--- src/rtl/rf_arb_pkg.sv ---
// Shared types and sizes for the register-file writeback arbiter.
// The in-flight write bypass is enabled by defining RF_BYPASS_EN.
package rf_arb_pkg;

  localparam int unsigned XLEN = 32;
  localparam int unsigned NREG = 32;
  localparam int unsigned AW   = $clog2(NREG);

  // One writeback request: destination register and the value to write.
  typedef struct packed {
    logic [AW-1:0]   rd;
    logic [XLEN-1:0] data;
  } wb_req_t;

  // Which requester wins when both are valid.
  typedef enum logic {
    GNT_S0 = 1'b0,
    GNT_S1 = 1'b1
  } grant_e;

  // Hand priority to the opposite requester after a contended grant.
  function automatic grant_e other_grant(input grant_e g);
    return (g == GNT_S0) ? GNT_S1 : GNT_S0;
  endfunction

endpackage

--- src/rtl/rf_bypass_mux.sv ---
// One read port of the regfile, optionally forwarding the registered write that has not yet
// landed in the array. Forwarding is compiled in only when RF_BYPASS_EN is defined;
// otherwise the raw regfile data passes straight through.
module rf_bypass_mux
  import rf_arb_pkg::*;
(
  input  logic            i_we,
  input  logic [AW-1:0]   i_wa,
  input  logic [XLEN-1:0] i_wd,
  input  logic [AW-1:0]   i_ra,
  input  logic [XLEN-1:0] i_rf_rd,
  output logic [XLEN-1:0] o_rd
);

`ifdef RF_BYPASS_EN
  logic w_hit;

  // x0 is never forwarded: it always reads zero from the array.
  assign w_hit = i_we && (i_wa == i_ra) && (i_ra != '0);
  assign o_rd  = w_hit ? i_wd : i_rf_rd;
`else
  logic unused_bypass;

  // Write-port inputs are only needed when forwarding is built in.
  assign unused_bypass = ^{i_we, i_wa, i_wd, i_ra};
  assign o_rd          = i_rf_rd;
`endif

endmodule

--- src/rtl/rf_wb_arbiter.sv ---
// Shares the regfile write port between the ALU (S0) and load-unit (S1) writebacks.
// Round-robin only under contention; the write port is registered (one cycle latency);
// a saturating counter records cycles in which a valid requester was held off.
// Read-port forwarding of the in-flight write is enabled by defining RF_BYPASS_EN.
module rf_wb_arbiter
  import rf_arb_pkg::*;
#(
  parameter int unsigned CNT_W = 16
) (
  input  logic             i_clk,
  input  logic             i_rst_n,
  // S0: ALU writeback
  input  logic             i_s0_valid,
  output logic             o_s0_ready,
  input  logic [AW-1:0]    i_s0_rd,
  input  logic [XLEN-1:0]  i_s0_data,
  // S1: load-unit writeback
  input  logic             i_s1_valid,
  output logic             o_s1_ready,
  input  logic [AW-1:0]    i_s1_rd,
  input  logic [XLEN-1:0]  i_s1_data,
  // Regfile write port
  output logic             o_we3,
  output logic [AW-1:0]    o_a3,
  output logic [XLEN-1:0]  o_wd3,
  output logic [CNT_W-1:0] o_stall_cnt,
  // Regfile read ports
  input  logic [AW-1:0]    i_a1,
  input  logic [AW-1:0]    i_a2,
  input  logic [XLEN-1:0]  i_rf_rd1,
  input  logic [XLEN-1:0]  i_rf_rd2,
  output logic [XLEN-1:0]  o_rd1,
  output logic [XLEN-1:0]  o_rd2
);

  localparam logic [CNT_W-1:0] CntMax = {CNT_W{1'b1}};

  grant_e           r_ptr;
  grant_e           w_ptr_next;
  logic             w_gnt_s0;
  logic             w_gnt_s1;
  logic             w_any_gnt;
  logic             w_contended;
  wb_req_t          w_req0;
  wb_req_t          w_req1;
  wb_req_t          w_sel_req;
  logic             r_we3;
  logic [AW-1:0]    r_a3;
  logic [XLEN-1:0]  r_wd3;
  logic [CNT_W-1:0] r_stall_cnt;

  assign w_req0      = '{rd: i_s0_rd, data: i_s0_data};
  assign w_req1      = '{rd: i_s1_rd, data: i_s1_data};
  assign w_contended = i_s0_valid & i_s1_valid;

  // Priority pointer register; S0 has priority out of reset.
  always_ff @(posedge i_clk or negedge i_rst_n) begin
    if (!i_rst_n) begin
      r_ptr <= GNT_S0;
    end else begin
      r_ptr <= w_ptr_next;
    end
  end

  // Pointer moves only when a grant was made over a competing request.
  always_comb begin
    w_ptr_next = r_ptr;
    if (w_contended) begin
      w_ptr_next = other_grant(r_ptr);
    end
  end

  // Grant decode: a lone requester always wins, the pointer breaks ties.
  always_comb begin
    w_gnt_s0 = 1'b0;
    w_gnt_s1 = 1'b0;
    unique case ({i_s0_valid, i_s1_valid})
      2'b10:   w_gnt_s0 = 1'b1;
      2'b01:   w_gnt_s1 = 1'b1;
      2'b11: begin
        if (r_ptr == GNT_S0) begin
          w_gnt_s0 = 1'b1;
        end else begin
          w_gnt_s1 = 1'b1;
        end
      end
      default: ;
    endcase
  end

  assign o_s0_ready = w_gnt_s0;
  assign o_s1_ready = w_gnt_s1;
  assign w_any_gnt  = w_gnt_s0 | w_gnt_s1;
  assign w_sel_req  = w_gnt_s1 ? w_req1 : w_req0;

  // Write port: register the granted request; x0 is accepted but never enabled.
  always_ff @(posedge i_clk or negedge i_rst_n) begin
    if (!i_rst_n) begin
      r_we3 <= 1'b0;
      r_a3  <= '0;
      r_wd3 <= '0;
    end else if (w_any_gnt) begin
      r_we3 <= (w_sel_req.rd != '0);
      r_a3  <= w_sel_req.rd;
      r_wd3 <= w_sel_req.data;
    end else begin
      r_we3 <= 1'b0;
    end
  end

  // Stall counter: at most one loser per cycle, and only when both are valid.
  always_ff @(posedge i_clk or negedge i_rst_n) begin
    if (!i_rst_n) begin
      r_stall_cnt <= '0;
    end else if (w_contended && (r_stall_cnt != CntMax)) begin
      r_stall_cnt <= r_stall_cnt + CNT_W'(1);
    end
  end

  assign o_we3       = r_we3;
  assign o_a3        = r_a3;
  assign o_wd3       = r_wd3;
  assign o_stall_cnt = r_stall_cnt;

  rf_bypass_mux u_byp1 (
    .i_we    (r_we3),
    .i_wa    (r_a3),
    .i_wd    (r_wd3),
    .i_ra    (i_a1),
    .i_rf_rd (i_rf_rd1),
    .o_rd    (o_rd1)
  );

  rf_bypass_mux u_byp2 (
    .i_we    (r_we3),
    .i_wa    (r_a3),
    .i_wd    (r_wd3),
    .i_ra    (i_a2),
    .i_rf_rd (i_rf_rd2),
    .o_rd    (o_rd2)
  );

endmodule
--- config.mk ---
export PLATFORM = asap7
export DESIGN_NAME = rf_wb_arbiter
export DESIGN_NICKNAME = d
export VERILOG_FILES = /design/src/rtl/rf_arb_pkg.sv /design/src/rtl/rf_bypass_mux.sv /design/src/rtl/rf_wb_arbiter.sv
export SDC_FILE = /design/constraint.sdc
export NUM_CORES = 1
export LEC_CHECK = 0
export BUFFER_PORTS_ARGS = -buffer_cell BUFx2_ASAP7_75t_R
export CORE_UTILIZATION = 43
export CORNER = TC
export CTS_CLUSTER_SIZE = 24
export DETAILED_ROUTE_END_ITERATION = 7
export PLACE_DENSITY_LB_ADDON = 0.2
export SYNTH_ARGS = -nofsm -noshare
export SYNTH_HDL_FRONTEND = slang
export SYNTH_SLANG_ARGS = --single-unit
--- constraint.sdc ---
# times in ps, capacitances in fF
create_clock -name i_clk -period 360 [get_ports i_clk]
set_input_delay 0 -clock i_clk [delete_from_list [all_inputs] [get_ports i_clk]]
set_output_delay 0 -clock i_clk [all_outputs]
set_load 1 [all_outputs]
==> metrics.cfg, run 1 <==
[status]
status=finished, final reports clean

[layout]
drive_gt1_frac=0.5566
fillerInstances=515
layout_common_cells=BUFx2, INVx1, DFFASRHQNx1, TIEHIx1, NOR2x1
nets=787
n_antenna_cell=0
fin_area_um2=67.93
mostFrequentLayoutCell=BUFx2
syn_to_final_growth_pct=51.56

[drt]
wire_per_inst_um=1.711
ant_nets=0
finalWirelength_um=1215
drtIter0Drc=103
vias=4169
vias_per_cell=5.872
dr.pass1.iters=4
drc=0

[worst_setup_path]
worstReg2RegStart=r_ptr
worst-setup-path-type=flop to flop
crit_family=compound AO/OA/AOI/OAI gates
slowest_delay_ps=72
crit_chain=INVx1 > OAI21x1 > AND2x2 > AO221x1 > BUFx2 > BUFx2
worst-path-max-fanout=33
cpMostUsedCell=BUFx2
cp_slowest_cell=AND2x2
crit_buf_inv=3
crit_path_start=r_ptr
cp.arrival_ps=357
required_ps=406
endpoint_kind=flop
startpoint_type=flop

[power]
p_int_mw=0.3674
p_leak_nw=45.88
switching_power_mw=0.1850
p_sw_frac=0.3348
clock_power_share=0.166
irDropWorstVdd_mv=2.963
powerDensity_nw_per_um2=8132
combinationalPowerShare=0.411
seqPwrFrac=0.423

[clocking]
clock_sinks=55
clk_latency_ps=59
clockRootBuffer=BUFx2
cts_tree=done
postCtsSetupRepairBufs=0
cts_buffers=5
cts_buffer_depth=2
clkTransAtPathRegs_ps=47
htree_levels=2

[placed_design]
io_buffers=133
gp_congestion=0.5306
placed_area_um2=53.64
hpwl_um=729.9

[yosys]
syn_area_per_cell_um2=0.1354
synth_area_um2=44.82
ys_seq_area_frac=0.4652
synth_cell_types=24
netlist_instances=331
ys_ff_latch=55
ys_warn_count=1

[sta]
fin_worst_skew_ps=5.778
finalHoldViolCount=0
period_share=0.8648
rsz0062_at_grt=false
max_freq_mhz=3212
setup_violations=0
tns_ps=0
holdWs_ps=0.02070
slew_viol_final=0
min_period_ps=311.3
tightestPinTransition_ps=248.9
slew_headroom=0.2222

[min_path]
hp-class=primary input to output port
hold_start=i_rf_rd2[30]

[global_routing]
grt_pass1_vias=3815
track_usage=0.08864
grt_max_degree=56
grt_pass1_wl_um=1741
gr-total-overflow=0

[die]
fp.dieArea_um2=149.1
die_h_um=12.21
coreArea_um2=101.4
die_w_um=12.21
initial_core_util=0.4419
rows=37
ios=272

[flow_run]
drv_cap=0

## final cells by class
| class | count | area [µm²] | area share |
|---|---|---|---|
| Timing Repair Buffer | 320 | 23.42 | 0.3447 |
| Tie cell | 55 | 2.406 | 0.03542 |
| Clock buffer | 7 | 0.7144 | 0.01052 |
| Multi-Input combinational cell | 139 | 15.72 | 0.2314 |
| Tap cell | 74 | 2.158 | 0.03177 |
| Clock inverter | 1 | 0.08748 | 0.001288 |
| Inverter | 59 | 2.581 | 0.03799 |
| Sequential cell | 55 | 20.85 | 0.3069 |
## worst paths after layout
| kind | slack [ps] | endpoint | cells past startpoint |
|---|---|---|---|
| max in group asynchronous | 269 | o_wd3[22] | 3 |
| max reg2reg | 49 | o_wd3[9] | 6 |
| min | 0.02 | o_rd2[30] | 0 |
| min in group asynchronous | 1 | o_a3[2] | 2 |
| min reg2reg | 57 | o_stall_cnt[15] | 1 |
| max | 49 | o_wd3[9] | 6 |
## through the flow
step,cells,power (mW),utilization,worst slack (ps)
finish,710,0.5524,0.6698,48.66
global route,710,0.5747,0.6698,38.48
CTS,633,0.5359,0.6144,51.83
detailed placement,517,0.4112,0.5289,89.66
global placement,517,0.4099,0.5289,91.91
floorplan,385,0.3540,-,104.9
## synth_stat cells
cell type,instances,area [µm²]
AND2x2,2,0.1750
AOI211x1,2,0.3499
NOR2x1,39,3.412
AO221x1,32,4.666
INVx1,59,2.581
XNOR2x2,10,1.604
AOI22x1,1,0.1458
OR3x2,1,0.1021
OR3x1,7,0.6124
OA211x2,6,0.6998
OR4x2,2,0.2333
OR4x1,9,0.9185
OR2x2,2,0.1750
NAND2x1,2,0.1750
AO21x1,15,1.312
OAI21x1,3,0.3499
OA21x2,2,0.2041
OR5x1,1,0.1166
BUFx3,1,0.08748
XNOR2x1,2,0.3499
TIEHIx1,1,0.04374
DFFASRHQNx1,55,20.85
OR2x4,1,0.1166
BUFx2,76,5.540
## power by group through the flow
stage	combinational (mW)	clock [mW]	sequential, mW
2_1_floorplan	0.119	0	0.234
6_report	0.227	0.0916	0.234
4_1_cts	0.208	0.0941	0.233
3_5_place_dp	0.173	0	0.239
3_3_place_gp	0.171	0	0.238
5_1_grt	0.239	0.0985	0.237
## layer usage
metal	up-vias	wire length, µm	part of all wire	global-route usage
M1	1572	-	-	-
M2	2076	378	0.31	0.1819
M3	318	570	0.47	0.1708
M4	153	163	0.13	0.03395
M5	50	90	0.074	0.04367
M6	0	12	0.0099	0.01311
M7	-	0	0	0
## cells by family after synthesis
| kind of cell | Yosys count | synth area share |
|---|---|---|
| buf+inv | 136 | 0.1831 |
| simple gates | 66 | 0.1347 |
| compound gates | 61 | 0.1724 |
| flops | 55 | 0.4652 |
| xor+xnor | 12 | 0.04359 |
| other cells | 1 | 0.0009759 |
## flip-flops by register name, summed over array words and instances (netlist names)
| name | count |
|---|---|
| o_stall_cnt | 16 |
| o_wd3 | 32 |
| o_a3 | 5 |
| o_we3 | 1 |
| r_ptr | 1 |
## what timing repair did
item,CTS,global route
gates resized for setup,0,0
hold endpoints to repair,93,89
hold buffers,108,77
No activity file was read; power rests on OpenSTA's default activity.
==> run 2, diff against run 1 <==
PLACE_DENSITY = 0.9   (was unset)
PLACE_DENSITY_LB_ADDON = unset   (was 0.2)
RECOVER_POWER = 25   (was unset)
clock period = 390 ps   (was 360 ps; I/O delays follow)
==> run 2 against run 1 <==
  * Largest cell class unchanged
  * Clock power shrank 16%
  * Worst hold slack lost 5.6 ps
  * Sequential share of layout area grew 0.44 points
  * Critical endpoint is now o_s0_ready
  * The flow now finishes with violations (hold timing)
  * Clock-buffer cell count grew 1
==> metrics.cfg, run 2 (synthesized netlist as in run 1, its figures left out) <==
[status]
status=finished, violations left
violations=hold timing

[sta]
tns_ps=0
finalWorstSetupSlack_ps=82.95
max_freq_mhz=3257
holdWs_ps=-5.614
tightestPinTransition_ps=258.7
period_share=0.7873
finalHoldViolCount=5
slew_viol_final=0
setup_violations=0
fin_worst_skew_ps=6.993
rsz0062_at_grt=false
slew_headroom=0.1915
min_period_ps=307.1

[power]
total_power_mw=0.5012
irDropWorstVdd_mv=2.773
p_leak_nw=44.78
powerDensity_nw_per_um2=7484

[drt]
dr.pass1.iters=4
vias=4345
wire_per_inst_um=1.917
ant_nets=0
drc=0
vias_per_cell=6.216
drtIter0Drc=127
finalWirelength_um=1340

[die]
die_h_um=12.21
ios=272
fp.dieArea_um2=149.1
initial_core_util=0.4419
die_w_um=12.21
rows=37
coreArea_um2=101.4

[placed_design]
hpwl_um=781.1
io_buffers=133
gp_congestion=0.5470
dp_slack_ps=123.0

[worst_setup_path]
cp_slowest_cell=AND2x2
crit_family=simple AND/OR/NAND/NOR gates
worst-path-max-fanout=33
crit_path_start=r_ptr
worst-setup-path-type=flop to output port
required_ps=390
crit_chain=INVx1 > OAI21x1 > AND2x2 > BUFx2
endpoint_kind=output port
crit_buf_inv=2
startpoint_type=flop
worstReg2RegStart=r_ptr
slowest_delay_ps=70
cp.arrival_ps=307

[layout]
nets=776
layout_common_cells=BUFx2, INVx1, DFFASRHQNx1, TIEHIx1, NOR2x1
drive_gt1_frac=0.5488
syn_to_final_growth_pct=49.41
mostFrequentLayoutCell=BUFx2
largest_register_ffs=32
finish.utilization=0.6603
n_antenna_cell=0

[flow_run]
drv_cap=0

[clocking]
ctsHoldBuffers=107
postCtsResizedCells=0
cts_buffers=5
clock_sinks=55
clockRootBuffer=BUFx2
htree_levels=2
clkTransAtPathRegs_ps=47
cts_buffer_depth=2
postCtsSetupRepairBufs=0
clk_latency_ps=59
cts_tree=done

[global_routing]
track_usage=0.09665
grt_pass1_vias=3952
gr-total-overflow=0
grt_max_degree=56
grt_pass1_wl_um=1871

[min_path]
hp-class=primary input to async pin

==> run 2: layout make-up <==
type | instances | area (µm²)
multi-input combinational | 139 | 15.72
tap | 74 | 2.158
clock buffer | 8 | 0.7144
tie | 55 | 2.406
inverter | 59 | 2.581
timing repair buffer | 309 | 22.54
sequential | 55 | 20.85
fill | 491 | 34.45
==> run 2: through the flow <==
step / instances / instance area, µm²
detailed placement: 516 / 53.49
CTS: 631 / 62.01
global placement: 516 / 53.49
finish: 699 / 66.97
global route: 699 / 66.97
floorplan: 385 / 47.18
==> run 2: routing by layer <==
layer,global-route usage,wire length (µm)
M7,0,0
M6,0.005922,5
M5,0.04865,104
M4,0.03475,198
M3,0.2083,671
M2,0.1778,359
==> run 2: worst paths after layout <==
path / end / slack, ps / depth (start not counted)
min in group i_clk: o_rd2[15] / 0.02 / 0
hold reg to reg: o_stall_cnt[15] / 58 / 1
hold / removal: o_wd3[26] / -6 / 2
max in group asynchronous: o_stall_cnt[1] / 336 / 2
setup reg to reg: o_wd3[1] / 87 / 5
setup / recovery: o_s0_ready / 83 / 4
==> run 2: power by group <==
group / total [mW] / switching [mW] / internal [mW]
clock: 0.0771 / 0.0483 / 0.0288
sequential: 0.217 / 0.0314 / 0.186
combinational: 0.207 / 0.0895 / 0.117
total: 0.501 / 0.169 / 0.332
==> run 3, diff against run 2 <==
CORE_UTILIZATION = 38   (was 43)
PLACE_DENSITY = 0.85   (was 0.9)
clock period = 270 ps   (was 390 ps; I/O delays follow)
==> run 3 against run 2 <==
  * The flow now finishes without violations
  * Worst setup slack worse by 73 ps
  * Combinational power rose by 55%
  * Critical path depth up 1
  * Via count fell by 1.2%
  * Die area rose by 11%
  * Clock skew shrank 3.2 ps
  * First-iteration DRC count increased by 4.7%
  * Design area up 1.9%
  * Cell count increased by 1.6%
  * Register-to-register slack got worse by 75 ps
  * Largest power group is now combinational cells
  * Highest routed layer unchanged
==> metrics.cfg, run 3 (synthesized netlist as in run 1, its figures left out) <==
[global_routing]
m4_usage=0.02707
use_m2=0.1605
m3_usage=0.1760
grt_max_degree=56
track_usage=0.08285
grt_pass1_wl_um=1788
gr-total-overflow=0
top_usage_layer=M3
grt_pass1_vias=3868

[die]
ios=272
initial_core_util=0.3941
die_h_um=12.86
rows=39
die_w_um=12.86
coreArea_um2=113.7
fp.dieArea_um2=165.4

[layout]
mostFrequentLayoutCell=BUFx2
syn_to_final_growth_pct=52.31
nets=783
n_antenna_cell=0
drive_gt1_frac=0.5554
finish.utilization=0.6003
largest_register_ffs=32
layout_common_cells=BUFx2, INVx1, DFFASRHQNx1, TIEHIx1, NOR2x1

[clocking]
htree_levels=2
cts_buffer_depth=2
clock_sinks=55
cts_tree=done
cts_buffers=5
clkTransAtPathRegs_ps=30
clk_latency_ps=59
clockRootBuffer=BUFx4

[drt]
ant_nets=0
dr.pass1.iters=4
drtIter0Drc=133
finalWirelength_um=1280
vias_per_cell=6.044
wire_per_inst_um=1.803
vias=4291
drc=0

[power]
clock_power_share=0.170
p_leak_nw=46.76
p_int_mw=0.5056
p_sw_frac=0.3290
powerDensity_nw_per_um2=11040
combinationalPowerShare=0.425
seqPwrFrac=0.405
irDropWorstVdd_mv=4.513
switching_power_mw=0.2480

[flow_run]
drv_cap=0

[worst_setup_path]
startpoint_type=flop
worst-setup-path-type=flop to output port
slowest_delay_ps=63
crit_family=buffers and inverters
reg2reg_slack_ps=12
crit_buf_inv=4
worst-path-max-fanout=32
endpoint_kind=output port
cp.arrival_ps=260
crit_chain=INVx2 > OAI21x1 > INVx1 > BUFx6f > BUFx2
required_ps=270
cp_slowest_cell=DFFASRHQNx1

[sta]
fin_worst_skew_ps=3.835
period_share=0.9623
max_freq_mhz=3849
tightestPinTransition_ps=240.7
finalHoldViolCount=0
setup_violations=0
slew_viol_final=0
min_period_ps=259.8
slew_headroom=0.2479
finalWorstSetupSlack_ps=10.18

[placed_design]
hpwl_um=773.6
dp_slack_ps=16.89
io_buffers=133
gp_congestion=0.5582

[min_path]
hp-class=primary input to output port

[status]
status=finished, final reports clean

[run 3: metal layers]
metal	up-vias	routed length, µm
M4	164	154
M1	1563	-
M3	374	645
M2	2162	381
M7	-	0
M5	28	88
M6	0	10
[run 3: final timing paths]
check                           startpoint         endpoint  depth (start not counted)
setup / recovery                     r_ptr       o_s1_ready                          5
hold reg to reg            o_stall_cnt[15]  o_stall_cnt[15]                          1
hold / removal                 i_rf_rd1[2]         o_rd1[2]                          0
min in group asynchronous          i_rst_n        o_wd3[29]                          2
setup reg to reg           o_stall_cnt[12]   o_stall_cnt[4]                          4
max in group asynchronous          i_rst_n        o_wd3[10]                          2
[run 3: timing repair]
action	CTS	global route
hold endpoints to repair	93	32
endpoints found under the setup margin	1	2
setup buffers	0	0
hold buffers	109	63
gates resized for setup	1	1
[run 3: area by class of cell]
class                      instances  area (µm²)
tap                               78       2.274
clock inverter                     1     0.08748
timing repair buffer             316       23.49
multi-input combinational        139       15.78
sequential                        55       20.85
fill                             486       45.46
inverter                          59       2.595
clock buffer                       7      0.7873
tie                               55       2.406
[run 3: metrics by stage]
stage	hold WS, ps	area [µm²]	std cells	power (mW)	TNS, ps
after CTS	-22.64	63.66	647	0.7369	0
after global placement	0.02068	54.78	530	0.5608	0
after global routing	0.02316	68.26	710	0.7812	-2.696
final	0.02070	68.26	710	0.7536	0
after detailed placement	0.02068	54.78	530	0.5643	0
after floorplan	-21.16	47.18	385	0.4720	0
[run 3: power by group through the flow]
stage               sequential (mW)  clock, mW  combinational (mW)
floorplan                     0.313          0               0.159
global placement              0.309          0               0.252
detailed placement            0.310          0               0.254
CTS                           0.304      0.132               0.301
global route                  0.308      0.137               0.337
finish                        0.305      0.128               0.320
[run 3: worst register-to-register path, stage delays in order, from the launching register on]
cell	delay, ps
DFFASRHQNx1	74
OR4x1	53
NOR2x1	45
AOI211x1	37
XNOR2x2	35
